--- src/rtl/video_dither_out.sv ---
// Board-side video output stage: 4x4 ordered dither from IN_DEPTH to OUT_DEPTH bits per
// channel, two-stage pipeline with sync/DE re-timed and re-polarised to match.
module video_dither_out #(
    parameter int unsigned IN_DEPTH   = 6,
    parameter int unsigned OUT_DEPTH  = 1,
    parameter logic        HS_POL_IN  = 1'b1,
    parameter logic        VS_POL_IN  = 1'b1,
    parameter logic        HS_POL_OUT = 1'b1,
    parameter logic        VS_POL_OUT = 1'b1,
    parameter int unsigned TEMPORAL   = 1,
    parameter int unsigned RGB_ORDER  = 0
) (
    input  logic                   clk,
    input  logic                   reset,
    input  logic [IN_DEPTH-1:0]    in_r,
    input  logic [IN_DEPTH-1:0]    in_g,
    input  logic [IN_DEPTH-1:0]    in_b,
    input  logic                   in_hs,
    input  logic                   in_vs,
    input  logic                   in_de,
    input  logic                   dither_en,
    output logic [3*OUT_DEPTH-1:0] rgb,
    output logic                   hsync,
    output logic                   vsync,
    output logic                   out_de
);

    localparam int unsigned SHIFT = IN_DEPTH - OUT_DEPTH;
    localparam int unsigned SH_L  = (SHIFT >= 4) ? SHIFT - 4 : 0;
    localparam int unsigned SH_R  = (SHIFT < 4) ? 4 - SHIFT : 0;
    localparam logic [IN_DEPTH:0] O_MAX = (IN_DEPTH + 1)'((1 << OUT_DEPTH) - 1);

    // sync edge detection and pixel position counters
    logic                hs_act, vs_act, hs_edge, vs_edge;
    logic                hs_prev_q, hs_prev_d;
    logic                vs_prev_q, vs_prev_d;
    logic [1:0]          x_q, x_d;
    logic [1:0]          y_q, y_d;
    logic [1:0]          frame_q, frame_d;

    // stage 1
    logic [IN_DEPTH-1:0] r1_q, r1_d;
    logic [IN_DEPTH-1:0] g1_q, g1_d;
    logic [IN_DEPTH-1:0] b1_q, b1_d;
    logic [IN_DEPTH-1:0] t1_q, t1_d;
    logic                de1_q, de1_d;
    logic                hs1_q, hs1_d;
    logic                vs1_q, vs1_d;

    // stage 2
    logic [3*OUT_DEPTH-1:0] rgb_q, rgb_d;
    logic                   de2_q, de2_d;
    logic                   hs2_q, hs2_d;
    logic                   vs2_q, vs2_d;

    // threshold datapath
    logic [1:0]          xi;
    logic [3:0]          m_val;
    logic [11:0]         m_scaled;
    logic [OUT_DEPTH-1:0] r_o, g_o, b_o;

    function automatic logic [3:0] bayer(input logic [1:0] yy, input logic [1:0] xx);
        logic [3:0] m;
        case ({yy, xx})
            4'd0:  m = 4'd0;
            4'd1:  m = 4'd8;
            4'd2:  m = 4'd2;
            4'd3:  m = 4'd10;
            4'd4:  m = 4'd12;
            4'd5:  m = 4'd4;
            4'd6:  m = 4'd14;
            4'd7:  m = 4'd6;
            4'd8:  m = 4'd3;
            4'd9:  m = 4'd11;
            4'd10: m = 4'd1;
            4'd11: m = 4'd9;
            4'd12: m = 4'd15;
            4'd13: m = 4'd7;
            4'd14: m = 4'd13;
            default: m = 4'd5;
        endcase
        return m;
    endfunction

    // Sum is one bit wider than the input so a full-scale value plus threshold cannot wrap.
    function automatic logic [OUT_DEPTH-1:0] quant(input logic [IN_DEPTH-1:0] v,
                                                   input logic [IN_DEPTH-1:0] t);
        logic [IN_DEPTH:0] sum;
        logic [IN_DEPTH:0] shf;
        sum = {1'b0, v} + {1'b0, t};
        shf = sum >> SHIFT;
        if (shf > O_MAX) begin
            return '1;
        end
        return shf[OUT_DEPTH-1:0];
    endfunction

    always_comb begin
        hs_act  = (in_hs == HS_POL_IN);
        vs_act  = (in_vs == VS_POL_IN);
        hs_edge = hs_act & ~hs_prev_q;
        vs_edge = vs_act & ~vs_prev_q;

        hs_prev_d = hs_act;
        vs_prev_d = vs_act;

        if (hs_edge) begin
            x_d = '0;
        end else if (in_de) begin
            x_d = x_q + 2'd1;
        end else begin
            x_d = x_q;
        end

        if (vs_edge) begin
            y_d = '0;
        end else if (hs_edge) begin
            y_d = y_q + 2'd1;
        end else begin
            y_d = y_q;
        end

        if (TEMPORAL == 0) begin
            frame_d = '0;
        end else if (vs_edge) begin
            frame_d = frame_q + 2'd1;
        end else begin
            frame_d = frame_q;
        end
    end

    always_comb begin
        xi    = x_q + frame_q;
        m_val = bayer(y_q, xi);
        if (SHIFT >= 4) begin
            m_scaled = 12'(m_val) << SH_L;
        end else begin
            m_scaled = 12'(m_val) >> SH_R;
        end

        r1_d  = in_r;
        g1_d  = in_g;
        b1_d  = in_b;
        de1_d = in_de;
        hs1_d = hs_act;
        vs1_d = vs_act;
        if (dither_en && (SHIFT != 0)) begin
            t1_d = m_scaled[IN_DEPTH-1:0];
        end else begin
            t1_d = '0;
        end
    end

    always_comb begin
        r_o = '0;
        g_o = '0;
        b_o = '0;
        if (de1_q) begin
            r_o = quant(r1_q, t1_q);
            g_o = quant(g1_q, t1_q);
            b_o = quant(b1_q, t1_q);
        end

        if (RGB_ORDER == 0) begin
            rgb_d = {b_o, g_o, r_o};
        end else begin
            rgb_d = {r_o, g_o, b_o};
        end
        de2_d = de1_q;
        hs2_d = hs1_q;
        vs2_d = vs1_q;
    end

    always_ff @(posedge clk) begin
        if (!reset) begin
            hs_prev_q <= 1'b0;
            vs_prev_q <= 1'b0;
            x_q       <= '0;
            y_q       <= '0;
            frame_q   <= '0;
            r1_q      <= '0;
            g1_q      <= '0;
            b1_q      <= '0;
            t1_q      <= '0;
            de1_q     <= 1'b0;
            hs1_q     <= 1'b0;
            vs1_q     <= 1'b0;
            rgb_q     <= '0;
            de2_q     <= 1'b0;
            hs2_q     <= 1'b0;
            vs2_q     <= 1'b0;
        end else begin
            hs_prev_q <= hs_prev_d;
            vs_prev_q <= vs_prev_d;
            x_q       <= x_d;
            y_q       <= y_d;
            frame_q   <= frame_d;
            r1_q      <= r1_d;
            g1_q      <= g1_d;
            b1_q      <= b1_d;
            t1_q      <= t1_d;
            de1_q     <= de1_d;
            hs1_q     <= hs1_d;
            vs1_q     <= vs1_d;
            rgb_q     <= rgb_d;
            de2_q     <= de2_d;
            hs2_q     <= hs2_d;
            vs2_q     <= vs2_d;
        end
    end

    assign rgb    = rgb_q;
    assign out_de = de2_q;
    assign hsync  = hs2_q ? HS_POL_OUT : ~HS_POL_OUT;
    assign vsync  = vs2_q ? VS_POL_OUT : ~VS_POL_OUT;

endmodule

--- config.mk ---
export PLATFORM = asap7
export DESIGN_NAME = video_dither_out
export DESIGN_NICKNAME = d
export VERILOG_FILES = /design/src/rtl/video_dither_out.sv
export SDC_FILE = /design/constraint.sdc
export NUM_CORES = 1
export LEC_CHECK = 0
export BUFFER_PORTS_ARGS = -buffer_cell BUFx2_ASAP7_75t_R
export CORE_ASPECT_RATIO = 1.2
export CORE_MARGIN = 3
export CORE_UTILIZATION = 45
export CORNER = TC
export CTS_BUF_LIST = BUFx16f_ASAP7_75t_R
export DETAILED_ROUTE_END_ITERATION = 6
export MAX_ROUTING_LAYER = M5
export PLACE_DENSITY = 0.68
export SLEW_MARGIN = 20
export SYNTH_ARGS = -nofsm -noshare
export SYNTH_HDL_FRONTEND = slang
export SYNTH_SLANG_ARGS = --single-unit
export TNS_END_PERCENT = 50
--- constraint.sdc ---
# times in ps, capacitances in fF
create_clock -name clk -period 270 [get_ports clk]
set_input_delay 27 -clock clk [delete_from_list [all_inputs] [get_ports clk]]
set_output_delay 27 -clock clk [all_outputs]
set_load 5 [all_outputs]
==> metrics, run 1 <==
DRT antenna net count=0; Ports=30; Worst EP arrival=around 230 ps; worst hold-check path type=input port to register; starting density of the core=48.5%; Worst Reg2Reg Path Length in Cells=4; Slew HR=68.3%; switch share=20.9%; largest net degree at the start of global routing=32; fin nets=185; Mapped Cells=132; Net Sw Power=0.0819 mW; Remaining Overflow, GRT=0; Vias/cell=a little over 5; Vias=1097; row count=25; Stages on worst setup path=4; overall power consumption=0.392 mW; Final WS setup=58.0 ps; Longest Clk Path Bufs=2; CP Cell Sequence=AND2x2 > OR4x1 > OA211x2 > AOI211x1; total CTS buffers=5; vias in the first global route=about 1.2k; area of the mapped netlist=19.5 um2; ANT cells=0; M4 routed WL=26 um; Worst-Margin Slew=between 100 and 150 ps; Slew Limit Fails=0; syn_nets=156; r2r endpoint=rgb[1]; GRT Total Usage=3.44%; Fin. Hold Viols=0; Critical Path End Type=register; Peak Freq=between 4 and 5 GHz; DRT iter0 DRCs=13; Clk pwr share=49.4%; setup repair bufs after CTS=0; post-CTS sizing=0; worst setup path end=rgb[1]; PortBufs=26; area grow syn2layout=24.6%; Max Cap Violations=0; Setup TNS=0 ps; TritonRoute pass-1 iters=4; Setup Viol. Count Final=0; syn_area_per_cell=approximately 0.15 um2; wire per inst=around 1.5 um; clk slew on worst S/H paths=10 ps; DRC=0; critical path's top delay family=flip-flops; Final min period=about 210 ps; Non-Filler Instances=212; Yosys reg bits=34; Worst-Skew Late Latency=roughly 40 ps; Netlist cell types=18; register area=9.91 um2; worst clock skew=2.06 ps; final worst path period share=78.5%; Root Driver=BUFx16f; Reg2Reg Setup Slack=between 50 and 60 ps; GP Congestion=between 0.4 and 0.5; Die ar.=158 um2; first-pass GRT wire length=524 um; clock sink total=34; Layout Utilization=60.5%; Startpoint Class=register; Max stage delay on crit path=74 ps; Die Width=12.0 um; status=completed; slowest cell on the critical path=DFFHQNx1; P_int=0.310 mW; final wirelength=317 um; core area=between 40 and 50 um2; Die Y=~13 um; Multi-input gate area=8.62 um2; HPWL after DPL=259 um; register share of total power=41.8%; CTS tree=done; Pleak=21.6 nW; commonest non-fill, non-tap cell in the layout=DFFHQNx1; Post-CTS Hold Fix Bufs=0; commonest non-fill, non-tap cells in the layout=DFFHQNx1, AND2x2, BUFx2, INVx1, AND3x1; WL M2=106 um; share of cells above drive strength 1=54.3%; Syn. warnings=1; Place WS=57.2 ps; Crit. Startpoint=t1_q[3]; cell area power density=16200 nW/um2; post-synthesis sequential area ratio=about half; RSZ-0062 raised after global routing=false; Placed Instances=204; H-tree depth=2; Bufs and invs on worst path=0; worst vdd ir=0.00348 V; fill count=between 200 and 250; M3 Wirelength=around 140 um; Worst EP required=293 ps; combinational share of power=around 8.7%; worst r2r src=t1_q[3]; crit-path max FO=9; Setup CP Type=register to register
## flip-flops by register name, summed over array words and instances (netlist names), 2 cells and up
name,cells
rgb,3
frame_q,2
t1_q,4
g1_q,5
y_q,2
b1_q,5
r1_q,5
x_q,2
## logic make-up (layout without fill, tap and decap cells)
logic type / after synthesis / count (layout) / synth area share (%)
AO/OA/AOI/OAI: 15 / 15 / 9.44
AND/OR/NAND/NOR: 52 / 52 / 23.7
flip-flops: 34 / 34 / 50.9
XOR/XNOR: 8 / 8 / 6.59
adder cells (fa/ha/maj): 6 / 6 / 4.49
buffers and inverters: 17 / 47 / 4.79
## metal layers
metal	track usage, %	part of all wire (%)	vias up
M7	-	0	-
M6	-	0	0
M5	2.42	13	0
M4	1.85	8.2	25
M3	4.80	45	39
M2	4.12	33	547
M1	-	-	486
## cells in the mapped netlist, drive strengths merged
cell	number	share of area (%)
DFFHQN	34	51
AND2	30	13
INV	13	2.9
AND3	7	3.1
MAJ	6	4.5
OA21	6	3.1
OR3	6	2.7
XNOR2	5	4.1
BUF	4	1.9
AOI211	3	2.7
NAND2	3	1.3
OA211	3	1.8
OAI21	3	1.8
OR4	3	1.6
XOR2	3	2.5
AND4	2	1.0
OR2	1	0.45
## through the flow
step / instance area [um2] / hold WS [ps]
2_1_floorplan: 19.5 / 29.6
3_3_place_gp: 22.5 / 49.7
3_5_place_dp: 22.5 / 49.8
4_1_cts: 24.2 / 6.72
5_1_grt: 24.2 / 5.56
6_report: 24.2 / 7.73
## cell type report
cell class / count / share of cell area, %
clock buffers: 5 / 6.61
clock inverters: 3 / 0.782
inverters: 13 / 2.35
multi-input cells: 81 / 35.5
flip-flops and latches: 34 / 40.9
well taps: 50 / 6.01
repair buffers: 26 / 7.82
## worst register-to-register path, stage delays in order (launching register included)
cell and delay (ps):
DFFHQNx1 74, AND2x2 35, OR4x1 36, OA211x2 36, AOI211x1 15
## power by group through the flow
stage | clock, mW | sequential [mW] | combinational (mW)
6_report | 0.194 | 0.164 | 0.0342
5_1_grt | 0.202 | 0.164 | 0.0361
4_1_cts | 0.196 | 0.164 | 0.0346
3_5_place_dp | 0 | 0.167 | 0.0345
3_3_place_gp | 0 | 0.167 | 0.0341
2_1_floorplan | 0 | 0.166 | 0.0276
## worst min path at each step
stage              end  cells after the start       from  slack, ps
2_1_floorplan  t1_q[2]                      1  dither_en         30
3_3_place_gp   r1_q[3]                      2    in_r[3]         50
3_5_place_dp   b1_q[5]                      2    in_b[5]         50
4_1_cts        g1_q[5]                      2    in_g[5]          7
5_1_grt        g1_q[5]                      2    in_g[5]          6
6_report       r1_q[2]                      2    in_r[2]          8
Power figures use the tool's default switching activity.
==> inputs of run 2 (changes only) <==
Clock period 270 ps to 220 ps, I/O delays scaled along.
==> run 2 against run 1 <==
  * Via count increased by 2.9%
  * Sequential power rose by 22%
  * First-iteration DRC count increased by 54%
  * Fmax is 0.27% lower
  * Largest cell class unchanged
==> metrics, run 2 (synthesized netlist as in run 1, its figures left out) <==
status=completed; final worst path period share=96.6% (+18 points); commonest non-fill, non-tap cell in the layout=DFFHQNx1; Vias=1129 (+2.9%); Final min period=213 ps (+0.575 ps); Startpoint Class=register; Placed Instances=210 (+2.9%); fill count=224 (+5.2%); worst hold-check path type=input port to register; commonest non-fill, non-tap cells in the layout=DFFHQNx1, AND2x2, BUFx2, INVx1, AND3x1; M4 routed WL=28 um (+7.7%); Ports=30 (unchanged); post-CTS sizing=0 (unchanged); Slew HR=74.5% (+6.2 points); final instance area=24.6 um2 (+1.6%); Remaining Overflow, GRT=0 (unchanged); vias in the first global route=1161 (unchanged); Place WS=7.94 ps (-49.2 ps); Fin. Hold Viols=0 (unchanged); GR M3 Demand/Resource=5.12% (+0.32 points); DRC=0 (unchanged); final wirelength=336 um (+6.0%); setup repair bufs after CTS=0 (unchanged); GRT Max-Usage Layer=M3; CTS tree=done; Critical Path End Type=register; area grow syn2layout=26.6%; worst clock skew=1.76 ps (-0.300 ps); Vias/cell=5.23 (+1.0%); WL M2=111 um (+4.7%); first-pass GRT wire length=544 um (+3.8%); worst r2r src=t1_q[3]; share of cells above drive strength 1=55.4% (+1.1 points); Max Cap Violations=0 (unchanged); DRT antenna net count=0 (unchanged); starting density of the core=48.5% (unchanged); GRT Total Usage=3.66% (+0.22 points); Die ar.=158 um2 (unchanged); Non-Filler Instances=216 (+1.9%); grt M2 use=4.46% (+0.34 points); clk slew on worst S/H paths=9 ps (about the same); Die Y=13.2 um (unchanged); GP Congestion=0.491 (-0.45%); TritonRoute pass-1 iters=3 (-1); clock sink total=34 (unchanged); RSZ-0062 raised after global routing=false; cell area power density=19300 nW/um2 (+19%); Layout Utilization=61.5% (+0.98 points); Largest regs=b1_q (5), g1_q (5), r1_q (5); Worst-Skew Late Latency=39 ps (about the same); Worst EP arrival=235 ps (about the same); total CTS buffers=5 (unchanged); crit-path max FO=9 (unchanged); core area=40.1 um2 (unchanged); worst vdd ir=0.00480 V (+38%); hold_ws=3.01 ps (-4.72 ps); Longest Clk Path Bufs=2 (unchanged); Post-DP Area=23.0 um2 (+2.3%); overall power consumption=0.476 mW (+21%); register area=9.91 um2 (unchanged); Multi-input gate area=8.62 um2 (unchanged); M3 Wirelength=152 um (+6.3%); fin nets=191 (+3.2%); Die Width=12.0 um (unchanged); Root Driver=BUFx16f; Peak Freq=4.70 GHz (-0.27%); Final WS setup=7.44 ps (-50.6 ps); H-tree depth=2 (unchanged); ANT cells=0 (unchanged); Slew Limit Fails=0 (unchanged); Worst Reg2Reg Path Length in Cells=4 (unchanged); PortBufs=26 (unchanged); Setup TNS=0 ps (unchanged); Setup Viol. Count Final=0 (unchanged); Crit. Startpoint=t1_q[3]; DRT iter0 DRCs=20 (+7); Worst EP required=243 ps (-50 ps); Setup CP Type=register to register; wire per inst=1.56 um (+4.0%); Worst-Margin Slew=81.6 ps (-19.9 ps); Post-CTS Hold Fix Bufs=0 (unchanged); Hold Path Stages=2 (unchanged); hold_sp=in_b[5]; HPWL after DPL=269 um (+3.7%); Pleak=22.4 nW (+4.0%); M4 Use GR=1.97% (+0.12 points); row count=25 (unchanged); largest net degree at the start of global routing=24 (-25%)
run 2: cell types whose count changed in the layout (fill, tap and decap cells not counted):
| cell | change |
|---|---|
| BUFx3 | +6 |
| INVx2 | -1 |
| INVx3 | -1 |
run 2: area by class of cell:
type / instances / area share (%)
Multi-Input combinational cell: 81 / 35.0
Sequential cell: 34 / 40.2
Clock buffer: 5 / 6.51
Tap cell: 50 / 5.92
Clock inverter: 1 / 0.237
Timing Repair Buffer: 32 / 9.82
Inverter: 13 / 2.31
run 2: worst max-delay path, cell delays in order (launching register included):
cell      delay, ps
DFFHQNx1         74
AND2x2           34
OR4x1            36
OA211x2          37
AOI211x1         15
run 2: path summary, 6_finish.rpt:
kind / slack (ps) / end
worst min register to register: 67 / vs2_q
worst max register to register: 7 / rgb[2]
worst max-delay path: 7 / rgb[2]
worst min-delay path: 3 / b1_q[5]
run 2: where the power goes:
part,switching (mW),leakage (nW),internal (mW),total [mW]
clock,0.0717,2.61,0.158,0.229
sequential,0.00611,7.65,0.194,0.200
combinational,0.0180,12.1,0.0285,0.0465
run 2: routing by layer:
metal	share of wire, %	up-vias
M1	-	496
M2	33	559
M3	45	47
M4	8.3	27
M5	13	0
M6	0	0
M7	0	-
==> inputs of run 3 (changes only) <==
Settings changed: BUFFER_PORTS_ARGS -buffer_cell BUFx2_ASAP7_75t_R to -buffer_cell BUFx4_ASAP7_75t_R.
==> run 3 against run 2 <==
  * Critical path depth unchanged
  * Non-clock buffer count decreased by 1
  * Die area unchanged
  * First-iteration DRC count is 15% lower
  * Worst setup slack improved by 1.9 ps
  * Fmax is 0.92% higher
  * Sequential power about the same
  * Clock-buffer cell count is the same
==> metrics, run 3 (synthesized netlist as in run 1, its figures left out) <==
vias in the first global route=1158 (-0.26%); M3 Wirelength=156 um (+2.6%); clock sink total=34 (unchanged); P_int=0.385 mW (+1.5%); share of cells above drive strength 1=55.7% (+0.27 points); Net Sw Power=0.0987 mW (+3.0%); worst hold-check path type=input port to register; row count=25 (unchanged); Ports=30 (unchanged); starting density of the core=48.5% (unchanged); worst clock skew=2.21 ps (+0.448 ps); H-tree depth=2 (unchanged); ANT cells=0 (unchanged); RSZ-0062 raised after global routing=false; worst vdd ir=0.00530 V (+10%); Slew HR=81.9% (+7.4 points); WL M2=118 um (+6.3%); Fin. Hold Viols=0 (unchanged); largest net degree at the start of global routing=32 (+33%); final worst path period share=95.7% (-0.88 points); Final min period=211 ps (-1.93 ps); Worst EP arrival=233 ps (-2 ps); Placed Instances=209 (-0.48%); DRT iter0 DRCs=17 (-15%); clk slew on worst S/H paths=10 ps (about the same); core area=40.1 um2 (unchanged); Remaining Overflow, GRT=0 (unchanged); Slew Limit Fails=0 (unchanged); fin nets=190 (-0.52%); cell area power density=19000 nW/um2 (-1.4%); crit-path max FO=9 (unchanged); Setup TNS=0 ps (unchanged); combinational share of power=10.3% (+0.5 points); GP Congestion=0.491 (about the same); TritonRoute pass-1 iters=3 (unchanged); commonest non-fill, non-tap cells in the layout=DFFHQNx1, AND2x2, BUFx4, INVx1, AND3x1; Non-Filler Instances=217 (+0.46%); Longest Clk Path Bufs=2 (unchanged); DRC=0 (unchanged); total CTS buffers=5 (unchanged); commonest non-fill, non-tap cell in the layout=DFFHQNx1; final wirelength=327 um (-2.7%); first-pass GRT wire length=532 um (-2.2%); Largest regs=b1_q (5), g1_q (5), r1_q (5); DRT antenna net count=0 (unchanged); CTS tree=done; Die Y=13.2 um (unchanged); Pleak=24.0 nW (+7.0%); Startpoint Class=register; Max Cap Violations=0 (unchanged); Vias/cell=5.20 (-0.46%); Clk pwr share=48.4% (+0.2 points); Setup Viol. Count Final=0 (unchanged); status=completed; switch share=20.4% (+0.24 points); Worst EP required=242 ps (about the same); Root Driver=BUFx16f; Setup CP Type=register to register; PortBufs=26 (unchanged); wire per inst=1.51 um (-3.1%); Vias=1129 (unchanged); HPWL after DPL=261 um (-3.0%); area grow syn2layout=30.6%; Peak Freq=4.75 GHz (+0.92%); Die ar.=158 um2 (unchanged); GRT Total Usage=3.41% (-0.25 points); M4 routed WL=20 um (-29%); Worst-Skew Late Latency=39 ps (about the same); Worst-Margin Slew=57.9 ps (-23.8 ps); Critical Path End Type=register; Die Width=12.0 um (unchanged); register share of total power=41.3% (-0.7 points)
==> run 3: cell types whose count changed in the layout (fill, tap and decap cells not counted), sizes merged <==
cell,before,now
INV,14,16
BUF,37,36
==> run 3: worst max-delay path, stage by stage (launching register included) <==
cell and delay, ps:
DFFHQNx2 75, AND2x2 31, OR4x1 36, OA211x2 36, AOI211x1 15
==> run 3: power groups by stage <==
stage / combinational (mW) / clock (mW) / sequential (mW)
global placement: 0.0497 / 0 / 0.203
finish: 0.0500 / 0.234 / 0.200
detailed placement: 0.0503 / 0 / 0.204
global route: 0.0522 / 0.241 / 0.200
floorplan: 0.0339 / 0 / 0.204
CTS: 0.0505 / 0.236 / 0.200
==> run 3: through the flow <==
step | hold WS (ps) | utilization [%] | area, um2 | setup slack, ps | power (mW)
after CTS | 10.3 | 63.4 | 25.4 | 5.90 | 0.487
final | 11.0 | 63.4 | 25.4 | 9.37 | 0.484
after detailed placement | 52.8 | 59.0 | 23.6 | 6.99 | 0.254
after global placement | 52.6 | 59.0 | 23.6 | 9.81 | 0.253
after global routing | 9.74 | 63.4 | 25.4 | 3.96 | 0.494
after floorplan | 24.6 | - | 19.5 | 14.7 | 0.238
==> run 3: layout make-up <==
| type | instances | area (um2) |
|---|---|---|
| well taps | 50 | 1.46 |
| clock buffers | 5 | 1.60 |
| flip-flops and latches | 34 | 9.93 |
| fillers | 203 | 14.7 |
| repair buffers | 31 | 3.09 |
| inverters | 13 | 0.569 |
| clock inverters | 3 | 0.160 |
| multi-input cells | 81 | 8.62 |
==> run 3: repair_timing <==
action	4_1_cts	5_1_grt
gates resized for setup	0	1
hold buffers	0	0
setup buffers	0	0
endpoints found under the setup margin	0	2
==> run 3: per-layer routing <==
metal | GRT usage (%) | share of wire, % | vias up
M1 | - | - | 496
M2 | 4.48 | 36 | 575
M3 | 5.10 | 48 | 36
M4 | 1.55 | 6.1 | 22
M5 | 1.77 | 9.8 | 0
M6 | - | 0 | 0
M7 | - | 0 | -
==> run 3: path summary, 6_finish.rpt <==
check	from	end	slack (ps)	cells past startpoint
worst min-delay path	in_g[2]	g1_q[2]	11	2
worst max register to register	t1_q[3]	rgb[1]	9	4
worst max-delay path	t1_q[3]	rgb[1]	9	4
worst min register to register	vs1_q	vs2_q	68	2
